[src/rtl/processor_debugger_pkg.sv]
// Shared definitions for the processor debugger: command letters, parser
// error codes, parser state encoding and small command-classification helpers.
package processor_debugger_pkg;

   // Command letters, shared with the main controller
   localparam logic [7:0] CMDCODE_ID = 8'h49;   // 'I'
   localparam logic [7:0] CMDCODE_AC = 8'h41;   // 'A'
   localparam logic [7:0] CMDCODE_NP = 8'h4E;   // 'N'
   localparam logic [7:0] CMDCODE_RR = 8'h52;   // 'R' target only
   localparam logic [7:0] CMDCODE_RW = 8'h57;   // 'W' target then data
   localparam logic [7:0] CMDCODE_SE = 8'h53;   // 'S'
   localparam logic [7:0] CMDCODE_BE = 8'h42;   // 'B'
   localparam logic [7:0] CMDCODE_SB = 8'h50;   // 'P' data only

   // Framing characters
   localparam logic [7:0] ASCII_LF    = 8'h0A;
   localparam logic [7:0] ASCII_CR    = 8'h0D;
   localparam logic [7:0] ASCII_SPACE = 8'h20;

   // Error reason codes
   localparam logic [2:0] ERR_NONE        = 3'd0;
   localparam logic [2:0] ERR_UNKNOWN_CMD = 3'd1;
   localparam logic [2:0] ERR_SYNTAX      = 3'd2;
   localparam logic [2:0] ERR_OVERFLOW    = 3'd3;
   localparam logic [2:0] ERR_OVERRUN     = 3'd4;
   localparam logic [2:0] ERR_TIMEOUT     = 3'd5;

   // Maximum hex digits per argument field
   localparam logic [1:0] TGT_MAX_DIGITS = 2'd2;
   localparam logic [3:0] DAT_MAX_DIGITS = 4'd8;

   // Parser state encoding
   typedef enum logic [2:0] {
      ST_IDLE    = 3'd0,
      ST_SEP     = 3'd1,
      ST_TGT     = 3'd2,
      ST_DAT     = 3'd3,
      ST_EOL     = 3'd4,
      ST_ISSUE   = 3'd5,
      ST_DISCARD = 3'd6
   } parser_state_e;

   // True for any letter the debugger understands
   function automatic logic is_known_cmd(input logic [7:0] c);
      return (c == CMDCODE_ID) || (c == CMDCODE_AC) || (c == CMDCODE_NP) ||
             (c == CMDCODE_RR) || (c == CMDCODE_RW) || (c == CMDCODE_SE) ||
             (c == CMDCODE_BE) || (c == CMDCODE_SB);
   endfunction

   // True for letters followed by at least one argument
   function automatic logic cmd_has_args(input logic [7:0] c);
      return (c == CMDCODE_RR) || (c == CMDCODE_RW) || (c == CMDCODE_SB);
   endfunction

   // True for letters whose first argument is a register target
   function automatic logic cmd_has_target(input logic [7:0] c);
      return (c == CMDCODE_RR) || (c == CMDCODE_RW);
   endfunction

endpackage

[src/rtl/processor_debugger_hex_decoder.sv]
// Combinational ASCII hex digit to nibble converter with a valid flag.
module processor_debugger_hex_decoder (
   input  logic [7:0] ascii_i,
   output logic [3:0] nibble_o,
   output logic       valid_o
);

   // Map '0'-'9', 'A'-'F', 'a'-'f' onto their nibble; anything else is invalid
   always_comb begin
      nibble_o = 4'h0;
      valid_o  = 1'b0;
      if ((ascii_i >= 8'h30) && (ascii_i <= 8'h39)) begin
         nibble_o = ascii_i[3:0];
         valid_o  = 1'b1;
      end else if (((ascii_i >= 8'h41) && (ascii_i <= 8'h46)) ||
                   ((ascii_i >= 8'h61) && (ascii_i <= 8'h66))) begin
         nibble_o = ascii_i[3:0] + 4'd9;
         valid_o  = 1'b1;
      end
   end

endmodule

[src/rtl/processor_debugger_uart_command_parser.sv]
// Line-framed debug command parser: turns UART bytes into validated commands
// presented over a req/busy handshake, or a one-cycle error pulse with reason.
module processor_debugger_uart_command_parser
   import processor_debugger_pkg::*;
#(
   parameter int                     P_TIMEOUT_W      = 24,
   parameter logic [P_TIMEOUT_W-1:0] P_TIMEOUT_CYCLES = 24'd1000000
) (
   input  logic        iCLOCK,
   input  logic        inRESET,
   input  logic        iRX_VALID,
   input  logic [7:0]  iRX_DATA,
   output logic        oCMD_REQ,
   input  logic        iCMD_BUSY,
   output logic [7:0]  oCMD_CODE,
   output logic [7:0]  oCMD_TARGET,
   output logic [31:0] oCMD_DATA,
   output logic        oERROR,
   output logic [2:0]  oERROR_CODE
);

   parser_state_e          state_q, state_d;
   logic [7:0]             code_q, code_d;
   logic [7:0]             target_q, target_d;
   logic [31:0]            data_q, data_d;
   logic [1:0]             tgt_cnt_q, tgt_cnt_d;
   logic [3:0]             dat_cnt_q, dat_cnt_d;
   logic [P_TIMEOUT_W-1:0] timer_q, timer_d;
   logic                   err_q, err_d;
   logic [2:0]             err_code_q, err_code_d;

   logic                   rx_is_hex;
   logic [3:0]             rx_nibble;
   logic                   byte_ev;
   logic                   is_lf;
   logic                   is_space;
   logic                   frame_active;
   logic [P_TIMEOUT_W-1:0] timer_inc;
   parser_state_e          err_state;

   processor_debugger_hex_decoder u_hex_decoder (
      .ascii_i  (iRX_DATA),
      .nibble_o (rx_nibble),
      .valid_o  (rx_is_hex)
   );

   // CR is invisible to the grammar; an error on LF already ends the line
   assign byte_ev      = iRX_VALID && (iRX_DATA != ASCII_CR);
   assign is_lf        = (iRX_DATA == ASCII_LF);
   assign is_space     = (iRX_DATA == ASCII_SPACE);
   assign frame_active = (state_q == ST_SEP) || (state_q == ST_TGT) ||
                         (state_q == ST_DAT) || (state_q == ST_EOL);
   assign timer_inc    = timer_q + 1'b1;
   assign err_state    = is_lf ? ST_IDLE : ST_DISCARD;

   // Next-state, field accumulation, timeout and error generation
   always_comb begin
      state_d    = state_q;
      code_d     = code_q;
      target_d   = target_q;
      data_d     = data_q;
      tgt_cnt_d  = tgt_cnt_q;
      dat_cnt_d  = dat_cnt_q;
      timer_d    = '0;
      err_d      = 1'b0;
      err_code_d = ERR_NONE;

      if (frame_active && !iRX_VALID && (P_TIMEOUT_CYCLES != '0)) begin
         if (timer_inc == P_TIMEOUT_CYCLES) begin
            err_d      = 1'b1;
            err_code_d = ERR_TIMEOUT;
            state_d    = ST_IDLE;
         end else begin
            timer_d = timer_inc;
         end
      end

      case (state_q)
         ST_IDLE: begin
            if (byte_ev && !is_lf && !is_space) begin
               if (is_known_cmd(iRX_DATA)) begin
                  code_d    = iRX_DATA;
                  target_d  = '0;
                  data_d    = '0;
                  tgt_cnt_d = '0;
                  dat_cnt_d = '0;
                  state_d   = cmd_has_args(iRX_DATA) ? ST_SEP : ST_EOL;
               end else begin
                  err_d      = 1'b1;
                  err_code_d = ERR_UNKNOWN_CMD;
                  state_d    = err_state;
               end
            end
         end

         ST_SEP: begin
            if (byte_ev) begin
               if (is_space) begin
                  state_d = cmd_has_target(code_q) ? ST_TGT : ST_DAT;
               end else begin
                  err_d      = 1'b1;
                  err_code_d = ERR_SYNTAX;
                  state_d    = err_state;
               end
            end
         end

         ST_TGT: begin
            if (byte_ev) begin
               if (rx_is_hex) begin
                  if (tgt_cnt_q == TGT_MAX_DIGITS) begin
                     err_d      = 1'b1;
                     err_code_d = ERR_OVERFLOW;
                     state_d    = err_state;
                  end else begin
                     target_d  = {target_q[3:0], rx_nibble};
                     tgt_cnt_d = tgt_cnt_q + 2'd1;
                  end
               end else if (is_space && (code_q == CMDCODE_RW) && (tgt_cnt_q != '0)) begin
                  state_d = ST_DAT;
               end else if (is_lf && (code_q == CMDCODE_RR) && (tgt_cnt_q != '0)) begin
                  state_d = ST_ISSUE;
               end else begin
                  err_d      = 1'b1;
                  err_code_d = ERR_SYNTAX;
                  state_d    = err_state;
               end
            end
         end

         ST_DAT: begin
            if (byte_ev) begin
               if (rx_is_hex) begin
                  if (dat_cnt_q == DAT_MAX_DIGITS) begin
                     err_d      = 1'b1;
                     err_code_d = ERR_OVERFLOW;
                     state_d    = err_state;
                  end else begin
                     data_d    = {data_q[27:0], rx_nibble};
                     dat_cnt_d = dat_cnt_q + 4'd1;
                  end
               end else if (is_lf && (dat_cnt_q != '0)) begin
                  state_d = ST_ISSUE;
               end else begin
                  err_d      = 1'b1;
                  err_code_d = ERR_SYNTAX;
                  state_d    = err_state;
               end
            end
         end

         ST_EOL: begin
            if (byte_ev) begin
               if (is_lf) begin
                  state_d = ST_ISSUE;
               end else begin
                  err_d      = 1'b1;
                  err_code_d = ERR_SYNTAX;
                  state_d    = err_state;
               end
            end
         end

         ST_ISSUE: begin
            if (!iCMD_BUSY) begin
               state_d = ST_IDLE;
            end
            if (byte_ev) begin
               err_d      = 1'b1;
               err_code_d = ERR_OVERRUN;
            end
         end

         ST_DISCARD: begin
            if (byte_ev && is_lf) begin
               state_d = ST_IDLE;
            end
         end

         default: begin
            state_d = ST_IDLE;
         end
      endcase
   end

   // State and datapath registers
   always_ff @(posedge iCLOCK or negedge inRESET) begin
      if (!inRESET) begin
         state_q    <= ST_IDLE;
         code_q     <= '0;
         target_q   <= '0;
         data_q     <= '0;
         tgt_cnt_q  <= '0;
         dat_cnt_q  <= '0;
         timer_q    <= '0;
         err_q      <= 1'b0;
         err_code_q <= ERR_NONE;
      end else begin
         state_q    <= state_d;
         code_q     <= code_d;
         target_q   <= target_d;
         data_q     <= data_d;
         tgt_cnt_q  <= tgt_cnt_d;
         dat_cnt_q  <= dat_cnt_d;
         timer_q    <= timer_d;
         err_q      <= err_d;
         err_code_q <= err_code_d;
      end
   end

   assign oCMD_REQ    = (state_q == ST_ISSUE);
   assign oCMD_CODE   = code_q;
   assign oCMD_TARGET = target_q;
   assign oCMD_DATA   = data_q;
   assign oERROR      = err_q;
   assign oERROR_CODE = err_code_q;

endmodule

[config.mk]
export PLATFORM = asap7
export DESIGN_NAME = processor_debugger_uart_command_parser
export DESIGN_NICKNAME = d
export VERILOG_FILES = /design/src/rtl/processor_debugger_pkg.sv /design/src/rtl/processor_debugger_hex_decoder.sv /design/src/rtl/processor_debugger_uart_command_parser.sv
export SDC_FILE = /design/constraint.sdc
export NUM_CORES = 1
export LEC_CHECK = 0
export BUFFER_PORTS_ARGS = -buffer_cell BUFx4_ASAP7_75t_R
export CAP_MARGIN = 10
export CORE_MARGIN = 2
export CORE_UTILIZATION = 64
export CORNER = BC
export CTS_CLUSTER_SIZE = 24
export DETAILED_ROUTE_END_ITERATION = 12
export PLACE_DENSITY = 0.88
export SLEW_MARGIN = 25
export SYNTH_ARGS = -nofsm -noshare
export SYNTH_HDL_FRONTEND = slang
export SYNTH_SLANG_ARGS = --single-unit
[constraint.sdc]
# times in ps, capacitances in fF
create_clock -name iCLOCK -period 620 [get_ports iCLOCK]
set_clock_uncertainty 5 [all_clocks]
set_input_delay 124 -clock iCLOCK [delete_from_list [all_inputs] [get_ports iCLOCK]]
set_output_delay 124 -clock iCLOCK [all_outputs]
set_load 2 [all_outputs]
[asap7_excerpts/config.mk]
# Some lines of asap7/config.mk
# A value set with ?= is a default, which the design's own settings replace.
export DONT_USE_CELLS          = *x1p*_ASAP7* *xp*_ASAP7*
export DONT_USE_CELLS          += SDF* ICG*
export IO_PLACER_H             ?= M4
export IO_PLACER_V             ?= M5
export PLACE_DENSITY ?= 0.60
export MIN_ROUTING_LAYER       ?= M2
export MIN_CLK_ROUTING_LAYER   ?= M4
export MAX_ROUTING_LAYER       ?= M7
[asap7_excerpts/tech.lef]
# Some lines of asap7/lef/asap7_tech_1x_201209.lef
LAYER M2
  TYPE ROUTING ;
  DIRECTION HORIZONTAL ;
  WIDTH 0.018 ;
  PITCH 0.045 0.036 ;
END M2
LAYER M3
  TYPE ROUTING ;
  DIRECTION VERTICAL ;
  PITCH 0.036 ;
  WIDTH 0.018 ;
END M3
LAYER M4
  TYPE ROUTING ;
  DIRECTION HORIZONTAL ;
  PITCH 0.048 ;
  WIDTH 0.024 ;
END M4
LAYER M5
  TYPE ROUTING ;
  DIRECTION VERTICAL ;
  PITCH 0.048 ;
  WIDTH 0.024 ;
END M5
LAYER M6
  TYPE ROUTING ;
  DIRECTION HORIZONTAL ;
  PITCH 0.064 ;
  WIDTH 0.032 ;
END M6
LAYER M7
  TYPE ROUTING ;
  DIRECTION VERTICAL ;
  PITCH 0.064 ;
  WIDTH 0.032 ;
  TYPE ROUTING ;
  DIRECTION VERTICAL ;
END M7
# Some lines of asap7/lef/asap7sc7p5t_28_R_1x_220121a.lef
SITE asap7sc7p5t
  CLASS CORE ;
  SIZE 0.054 BY 0.270 ;
END asap7sc7p5t
[asap7_excerpts/setRC.tcl]
# Some lines of asap7/setRC.tcl
# kohm/um and fF/um, for estimates until the routed wires are extracted.
set_layer_rc -layer M2 -resistance 4.62311E-02 -capacitance 1.84542E-01
set_layer_rc -layer M3 -resistance 3.63251E-02 -capacitance 1.53955E-01
set_layer_rc -layer M4 -resistance 2.03083E-02 -capacitance 1.89434E-01
set_layer_rc -layer M5 -resistance 1.93005E-02 -capacitance 1.71593E-01
set_layer_rc -layer M6 -resistance 1.18619E-02 -capacitance 1.76146E-01
set_layer_rc -layer M7 -resistance 1.25311E-02 -capacitance 1.47030E-01
set_wire_rc -signal -resistance 3.23151E-02 -capacitance 1.73323E-01
set_wire_rc -clock -resistance 5.13971E-02 -capacitance 1.44549E-01
[asap7_excerpts/cells.lib]
/* Parts of the Liberty data used for synthesis and timing (excerpt, values as in the source).
   Cells: for some kinds of gate, the type with the most total area after synthesis. Some cells of
   the worst setup path after layout are included. Delay tables are given for some arcs of that
   path. Where several tables fit an arc's edges, the slowest sets its delay; tables that set no
   delay on this path are left out. All files have the units and conditions of the first. Other
   cells, attributes and tables are omitted. */
/* asap7/lib/NLDM/asap7sc7p5t_INVBUF_RVT_FF_nldm_220122.lib.gz */
library (asap7sc7p5t_INVBUF_RVT_FF_nldm_211120) {
  delay_model : table_lookup;
  capacitive_load_unit (1,ff);
  leakage_power_unit : "1pW";
  time_unit : "1ps";
  voltage_unit : "1V";
  nom_temperature : 0;
  nom_voltage : 0.77;
  operating_conditions (PVT_0P77V_0C) {
    process : 1;
    temperature : 0;
    voltage : 0.77;
  }
  cell (INVx1_ASAP7_75t_R) {
    area : 0.04374;
    leakage_power () {
      value : 32.6162;
    }
    pin (Y) {
      direction : output;
      function : "!A";
    }
    pin (A) {
      direction : input;
      capacitance : 0.683716;
    }
  }
}
/* asap7/lib/NLDM/asap7sc7p5t_OA_RVT_FF_nldm_211120.lib.gz */
library (asap7sc7p5t_OA_RVT_FF_nldm_211120) {
  lu_table_template (delay_template_7x7_x1) {
    variable_1 : input_net_transition;
    variable_2 : total_output_net_capacitance;
  }
  cell (OA21x2_ASAP7_75t_R) {
    area : 0.10206;
    pin (Y) {
      direction : output;
      function : "(A1 * B) + (A2 * B)";
      timing () {
        related_pin : "B";
        timing_sense : positive_unate;
        timing_type : combinational;
        when : "(A1 * !A2)";
        cell_rise (delay_template_7x7_x1) {
          index_1 ("5, 10, 20, 40, 80, 160, 320");
          index_2 ("1.44, 2.88, 5.76, 11.52, 23.04, 46.08, 92.16");
          values ( \
            "16.2206, 18.7715, 23.1502, 31.1067, 46.4611, 76.8978, 137.659", \
            "17.1387, 19.688, 24.067, 32.0298, 47.3849, 77.8255, 138.587", \
            "18.9316, 21.4773, 25.8598, 33.8223, 49.1643, 79.6105, 140.368", \
            "21.713, 24.3251, 28.7729, 36.8195, 52.1936, 82.6403, 143.418", \
            "25.7161, 28.3808, 32.8934, 40.9589, 56.4464, 86.9932, 147.727", \
            "31.0501, 33.8855, 38.5195, 46.6284, 62.1785, 92.6434, 153.608", \
            "37.5161, 40.666, 45.6937, 54.1401, 69.7116, 100.244, 161.192" \
          );
        }
      }
    }
    pin (A1) {
      direction : input;
      capacitance : 0.618357;
    }
    pin (A2) {
      direction : input;
      capacitance : 0.64849;
    }
    pin (B) {
      direction : input;
      capacitance : 0.636321;
    }
  }
  cell (OAI21x1_ASAP7_75t_R) {
    area : 0.11664;
    leakage_power () {
      value : 91.5746;
    }
    pin (Y) {
      direction : output;
      function : "(!A1 * !A2) + (!B)";
    }
    pin (A1) {
      direction : input;
      capacitance : 1.23921;
    }
    pin (A2) {
      direction : input;
      capacitance : 1.07892;
    }
    pin (B) {
      direction : input;
      capacitance : 1.37889;
    }
  }
}
/* asap7/lib/NLDM/asap7sc7p5t_SIMPLE_RVT_FF_nldm_211120.lib.gz */
library (asap7sc7p5t_SIMPLE_RVT_FF_nldm_250407) {
  lu_table_template (delay_template_7x7) {
    variable_1 : input_net_transition;
    variable_2 : total_output_net_capacitance;
  }
  cell (AND3x1_ASAP7_75t_R) {
    area : 0.08748;
    cell_leakage_power : 64.4823;
    leakage_power () {
      value : 64.4823;
    }
    pin (Y) {
      direction : output;
      function : "(A * B * C)";
      timing () {
        related_pin : "C";
        timing_sense : positive_unate;
        timing_type : combinational;
        cell_fall (delay_template_7x7) {
          index_1 ("5, 10, 20, 40, 80, 160, 320");
          index_2 ("0.72, 1.44, 2.88, 5.76, 11.52, 23.04, 46.08");
          values ( \
            "11.4215, 13.3751, 16.9057, 23.6723, 37.0274, 63.6743, 116.904", \
            "13.1027, 15.0537, 18.5917, 25.3606, 38.7264, 65.3638, 118.613", \
            "15.9746, 17.9579, 21.5274, 28.2997, 41.6746, 68.3109, 121.508", \
            "20.0091, 22.0642, 25.6933, 32.5355, 45.9396, 72.5796, 125.792", \
            "25.5281, 27.711, 31.4229, 38.2771, 51.6962, 78.3985, 131.616", \
            "33.1798, 35.5966, 39.5165, 46.4319, 59.8208, 86.5019, 139.816", \
            "44.1841, 46.9954, 51.2825, 58.402, 71.8316, 98.5371, 151.861" \
          );
        }
      }
    }
    pin (A) {
      direction : input;
      capacitance : 0.653322;
    }
    pin (B) {
      direction : input;
      capacitance : 0.612447;
    }
    pin (C) {
      direction : input;
      capacitance : 0.645417;
    }
  }
  cell (OR3x1_ASAP7_75t_R) {
    area : 0.08748;
    cell_leakage_power : 72.8067;
    leakage_power () {
      value : 72.8067;
    }
    pin (Y) {
      direction : output;
      function : "(A) + (B) + (C)";
    }
    pin (A) {
      direction : input;
      capacitance : 0.653695;
    }
    pin (B) {
      direction : input;
      capacitance : 0.613187;
    }
    pin (C) {
      direction : input;
      capacitance : 0.646268;
    }
  }
  cell (OR4x1_ASAP7_75t_R) {
    area : 0.10206;
    pin (Y) {
      direction : output;
      function : "(A) + (B) + (C) + (D)";
      timing () {
        related_pin : "C";
        timing_sense : positive_unate;
        timing_type : combinational;
        cell_fall (delay_template_7x7) {
          index_1 ("5, 10, 20, 40, 80, 160, 320");
          index_2 ("0.72, 1.44, 2.88, 5.76, 11.52, 23.04, 46.08");
          values ( \
            "25.011, 27.8934, 32.5978, 40.5182, 54.6336, 81.568, 134.871", \
            "25.9044, 28.7735, 33.4832, 41.4054, 55.5268, 82.4623, 135.765", \
            "27.6714, 30.5369, 35.2469, 43.1719, 57.2928, 84.2386, 137.544", \
            "30.6466, 33.6204, 38.3894, 46.3987, 60.5524, 87.5018, 140.802", \
            "35.292, 38.3431, 43.2666, 51.441, 65.8672, 92.9728, 146.29", \
            "43.4682, 46.7068, 51.8352, 60.2463, 74.8031, 102.075, 155.58", \
            "58.0273, 61.5575, 67.1063, 75.9418, 90.8791, 118.162, 171.656" \
          );
        }
      }
    }
    pin (A) {
      direction : input;
      capacitance : 0.65693;
    }
    pin (B) {
      direction : input;
      capacitance : 0.613645;
    }
    pin (C) {
      direction : input;
      capacitance : 0.612334;
    }
    pin (D) {
      direction : input;
      capacitance : 0.630443;
    }
  }
}
/* asap7/lib/NLDM/asap7sc7p5t_SEQ_RVT_FF_nldm_220123.lib */
library (asap7sc7p5t_SEQ_RVT_FF_nldm_220123) {
  cell (DFFASRHQNx1_ASAP7_75t_R) {
    area : 0.37908;
    leakage_power () {
      value : 190.671;
    }
    pin (QN) {
      direction : output;
      function : "IQN";
    }
    pin (CLK) {
      direction : input;
      capacitance : 0.503152;
    }
    pin (D) {
      direction : input;
      capacitance : 0.623429;
    }
    pin (RESETN) {
      direction : input;
      capacitance : 0.802909;
    }
    pin (SETN) {
      direction : input;
      capacitance : 1.16446;
    }
    ff (IQN,IQNN) {
      clear : "!SETN";
      clocked_on : "CLK";
      next_state : "!D";
      preset : "!RESETN";
    }
  }
}
Use of the excerpt's cells after synthesis --
Instances and area:
- DFFASRHQNx1 | count 85, total area 32.222 µm²
- OAI21x1 | count 47, total area 5.482 µm²
- OR3x1 | count 52, total area 4.549 µm²
- INVx1 | count 81, total area 3.543 µm²
- AND3x1 | count 36, total area 3.149 µm²
- OA21x2 | count 16, total area 1.633 µm²
- OR4x1 | count 12, total area 1.225 µm²
- other types (23) | count 183, total area 18.181 µm²
- all cells | count 512, total area 69.984 µm²

Slew, load and delay along the final worst setup path --
Extracted parasitics: loads include the wires, and delays are computed at the effective capacitance, not at the whole load.
Start of the path: path kind input to register, input arrival 124.0 ps
Arc by arc:
- BUFx4 | timing arc A->Y, transitions fall->fall, input wire delay 0.0 ps, input slew 0.2 ps, load capacitance 4.07 fF, arc delay 18.5 ps
- OR4x1 | timing arc C->Y, transitions fall->fall, input wire delay 0.2 ps, input slew 10.9 ps, load capacitance 2.39 fF, arc delay 32.0 ps
- OR5x1 | timing arc E->Y, transitions fall->fall, input wire delay 0.1 ps, input slew 18.9 ps, load capacitance 2.95 fF, arc delay 42.1 ps
- AND3x1 | timing arc C->Y, transitions fall->fall, input wire delay 0.1 ps, input slew 23.4 ps, load capacitance 2.84 fF, arc delay 21.9 ps
- AND5x1 | timing arc D->Y, transitions fall->fall, input wire delay 0.3 ps, input slew 17.1 ps, load capacitance 8.08 fF, arc delay 37.3 ps
- AND2x2 | timing arc B->Y, transitions fall->fall, input wire delay 0.6 ps, input slew 45.1 ps, load capacitance 33.05 fF, arc delay 57.4 ps
- INVx1 | timing arc A->Y, transitions fall->rise, input wire delay 1.6 ps, input slew 95.4 ps, load capacitance 9.30 fF, arc delay 55.6 ps
- AO21x1 | timing arc A2->Y, transitions rise->rise, input wire delay 0.9 ps, input slew 77.8 ps, load capacitance 0.77 fF, arc delay 22.2 ps
- OA21x2 | timing arc B->Y, transitions rise->rise, input wire delay 0.1 ps, input slew 10.3 ps, load capacitance 0.80 fF, arc delay 16.0 ps
End of the path: data arrival time 431.2 ps, data required time 648.3 ps, slack 217.1 ps

==> run_results.csv <==
group,metric,value,unit
run_status,status,"completed",
final_layout,drive_above_1_share,22.6,%
global_route,grt_pass1_wl,2.26,mm
route,drc,0,
cts,cts_hold_buffers,0,
setup_path,reg2reg_setup_slack,281,ps
route,routed_wl,1.38,mm
cts,clock_latency,49,ps
setup_path,path_delay_family,"simple AND/OR/NAND/NOR gates",
route,num_vias,5198,
logic_synthesis,ys_ff_latch,85,
logic_synthesis,synth_area,70.0,sq um
power_and_ir_drop,p_leak,39.3,nW
final_layout,final_nets,655,
logic_synthesis,synth.distinct_cells,30,
floorplanning,die-area,209,sq um
floorplanning,rows,38,
timing,setup_ws,217,ps
floorplanning,core_area,106,sq um
setup_path,cp_data_required_time,648,ps
timing,finalSetupViolCount,0,
min_path,hp-class,"register to register",
setup_path,worst_ep_arrival_time,431,ps
final_layout,seqCellArea,32.2,sq um
setup_path,reg2reg_depth,8,
power_and_ir_drop,power_frac_comb,45.0,%
setup_path,path_class,"input pin to register",
logic_synthesis,synth_ff_type,"DFFASRHQNx1",
final_layout,area_delta_synth_final,16.4,%
setup_path,crit_fanout,40,
timing,tns,0,ps
power_and_ir_drop,swShare,38.5,%
logic_synthesis,syn_inst,512,
route,wire_per_inst,1.91,microns
logic_synthesis,synth.largest_area_cell,"DFFASRHQNx1",
timing,rsz0062_at_grt,"no",
job,maxCapViolations,0,
setup_path,crit_chain,"BUFx4 -> OR4x1 -> OR5x1 -> AND3x1 -> AND5x1 -> AND2x2 -> INVx1 -> AO21x1 -> OA21x2",
power_and_ir_drop,power_switching,0.310,mW
floorplanning,io_pins,65,
cts,h-tree-depth,3,
timing,final_hold_viol_count,0,
floorplanning,initial_core_util,65.8,%
route,ant_nets,0,
placement,place_ws,171,ps
setup_path,r2r-start,"timer_q[0]",
route,dr.pass1.iters,4,
setup_path,cpPeakStageDelay,57,ps
power_and_ir_drop,clkPwrFrac,13.6,%
placement,portBuffers,64,
setup_path,r2r-end,"oERROR",
power_and_ir_drop,p_seq_share,41.4,%
cts,post_cts_resized,0,
cts,cts_root_buf,"BUFx2",
cts,cts_made_buffers,9,
cts,cts.sinks,85,
setup_path,crit_cells,9,
logic_synthesis,synth_area_leaders,"DFFASRHQNx1 46%, OAI21x1 7.8%, OR3x1 6.5%",
timing,drv_slew,0,
logic_synthesis,synth.avg_cell_area,0.137,sq um
cts,cts_tree,"done",
placement,hpwlAfterDp,1.03,mm
cts,cts_buffer_depth,2,
logic_synthesis,ys_seq_area_share,46.0,%
route,drt_iter0_markers,155,
global_route,grt_max_degree,86,
setup_path,path_buf_inv,2,
cts,cts_setup_buffers,0,
timing,period_minus_slack,403,ps
setup_path,crit_path_end_kind,"register",
timing,relSlewSlack,42.1,%
logic_synthesis,synth-warning-count,1,
route,vias_per_cell,7.19,
setup_path,startpoint_type,"input pin",
timing,worstMarginPinSlew,185,ps
power_and_ir_drop,p_per_area,9880,nW/um^2
placement,gp_congestion,0.561,
timing,fmaxAchievable,2480,MHz
timing,finalCritPeriodShare,65.0,%
global_route,overflow,0,
cts,path_clk_slew,28,ps
setup_path,endpoint,"oCMD_DATA[2]",
logic_synthesis,yosysMostFrequentCell,"DFFASRHQNx1",
power_and_ir_drop,vdd_drop_max,5.56,mV
logic_synthesis,synth_top_area_share,46.0,%
setup_path,cp-startpoint,"iRX_DATA[6]",
final_layout,num_antenna_cells,0,
floorplanning,die_h,14.5,microns
setup_path,cpMaxStageDelayCell,"AND2x2",
logic_synthesis,async_flop_share,100,%
final_layout,fillers,560,
floorplanning,fp.dieW,14.5,microns
global_route,grt_pass1_vias,4707,
global_route,grt.total_usage,7.95,%
power_and_ir_drop,p_int,0.495,mW
final_layout,multi_input_area,31.9,sq um
logic_synthesis,synthTopCellsByCount,"85 x DFFASRHQNx1, 81 x INVx1, 52 x OR3x1",
## logic make-up after synthesis
family / after synthesis / synth area share, %
XOR/XNOR: 9 / 2.06
flip-flops: 85 / 46.0
AND/OR/NAND/NOR: 192 / 25.1
AO/OA/AOI/OAI: 116 / 18.4
buffers and inverters: 109 / 8.31
other: 1 / 0.0625
## worst min-delay path by stage
stage | end | startpoint | slack (ps) | cells past startpoint
3_5_place_dp | oCMD_DATA[7] | oCMD_DATA[3] | 33 | 1
4_1_cts | oCMD_DATA[6] | oCMD_DATA[2] | 32 | 1
5_1_grt | oCMD_DATA[5] | oCMD_DATA[1] | 33 | 1
3_3_place_gp | oCMD_TARGET[4] | oCMD_TARGET[0] | 33 | 1
6_report | oCMD_DATA[6] | oCMD_DATA[2] | 32 | 1
2_1_floorplan | oCMD_TARGET[4] | oCMD_TARGET[0] | 32 | 1
## layer usage
layer,global-route usage [%],wire (microns)
M6,0,0
M3,16.0,698
M2,18.6,501
M7,0,0
M5,2.33,41
M4,1.83,142
## area by class of cell
cell class                      count  share of cell area (%)
Tap cell                           76                    2.72
Clock inverter                      3                   0.304
Sequential cell                    85                    39.6
Clock buffer                       12                    1.32
Timing Repair Buffer               64                    8.02
Tie cell                           85                    4.56
Multi-Input combinational cell    317                    39.2
Inverter                           81                    4.35
## metrics by stage
stage               cell area, sq um  power (mW)  cells  hold slack [ps]  utilization (%)
floorplan                       73.7       0.568    596             31.9                -
global placement                80.1       0.695    708             32.5             75.3
detailed placement              80.1       0.704    708             32.7             75.3
CTS                             81.5       0.808    723             31.5             76.6
global route                    81.5       0.835    723             33.1             76.6
finish                          81.5       0.805    723             32.2             76.6
## sequential cells by signal (all words and copies together), names as in the netlist
signal	cells
oCMD_DATA	32
timer_q	24
tgt_cnt_q	2
oERROR	1
oCMD_TARGET	8
state_q	3
oCMD_CODE	8
dat_cnt_q	4
oERROR_CODE	3
## cells in the final DEF (no fill, tap or decap)
master        n
NOR2x1       12
OA33x2        2
AO221x2       2
BUFx8         2
XOR2x2        4
OR4x1        12
AOI21x1       5
BUFx4        64
INVx1        81
NAND2x1      24
AO21x1       27
AO221x1       4
AND2x2       19
OR2x2        12
XNOR2x2       5
OA21x2       16
BUFx2        10
INVx3         2
OR5x1         7
AND4x1       10
OA211x2       7
AO22x1        2
AND5x1        7
DFFASRHQNx1  85
INVx5         1
NAND3x1       1
AND3x1       36
AO32x1        3
AOI211x1      1
OR3x1        52
OAI21x1      47
TIEHIx1      85
## power groups by stage
stage / combinational, mW / clock [mW] / sequential [mW]
finish: 0.362 / 0.109 / 0.334
global route: 0.381 / 0.116 / 0.338
CTS: 0.365 / 0.110 / 0.333
detailed placement: 0.365 / 0 / 0.339
global placement: 0.359 / 0 / 0.337
floorplan: 0.245 / 0 / 0.323
Power figures use the tool's default switching activity.
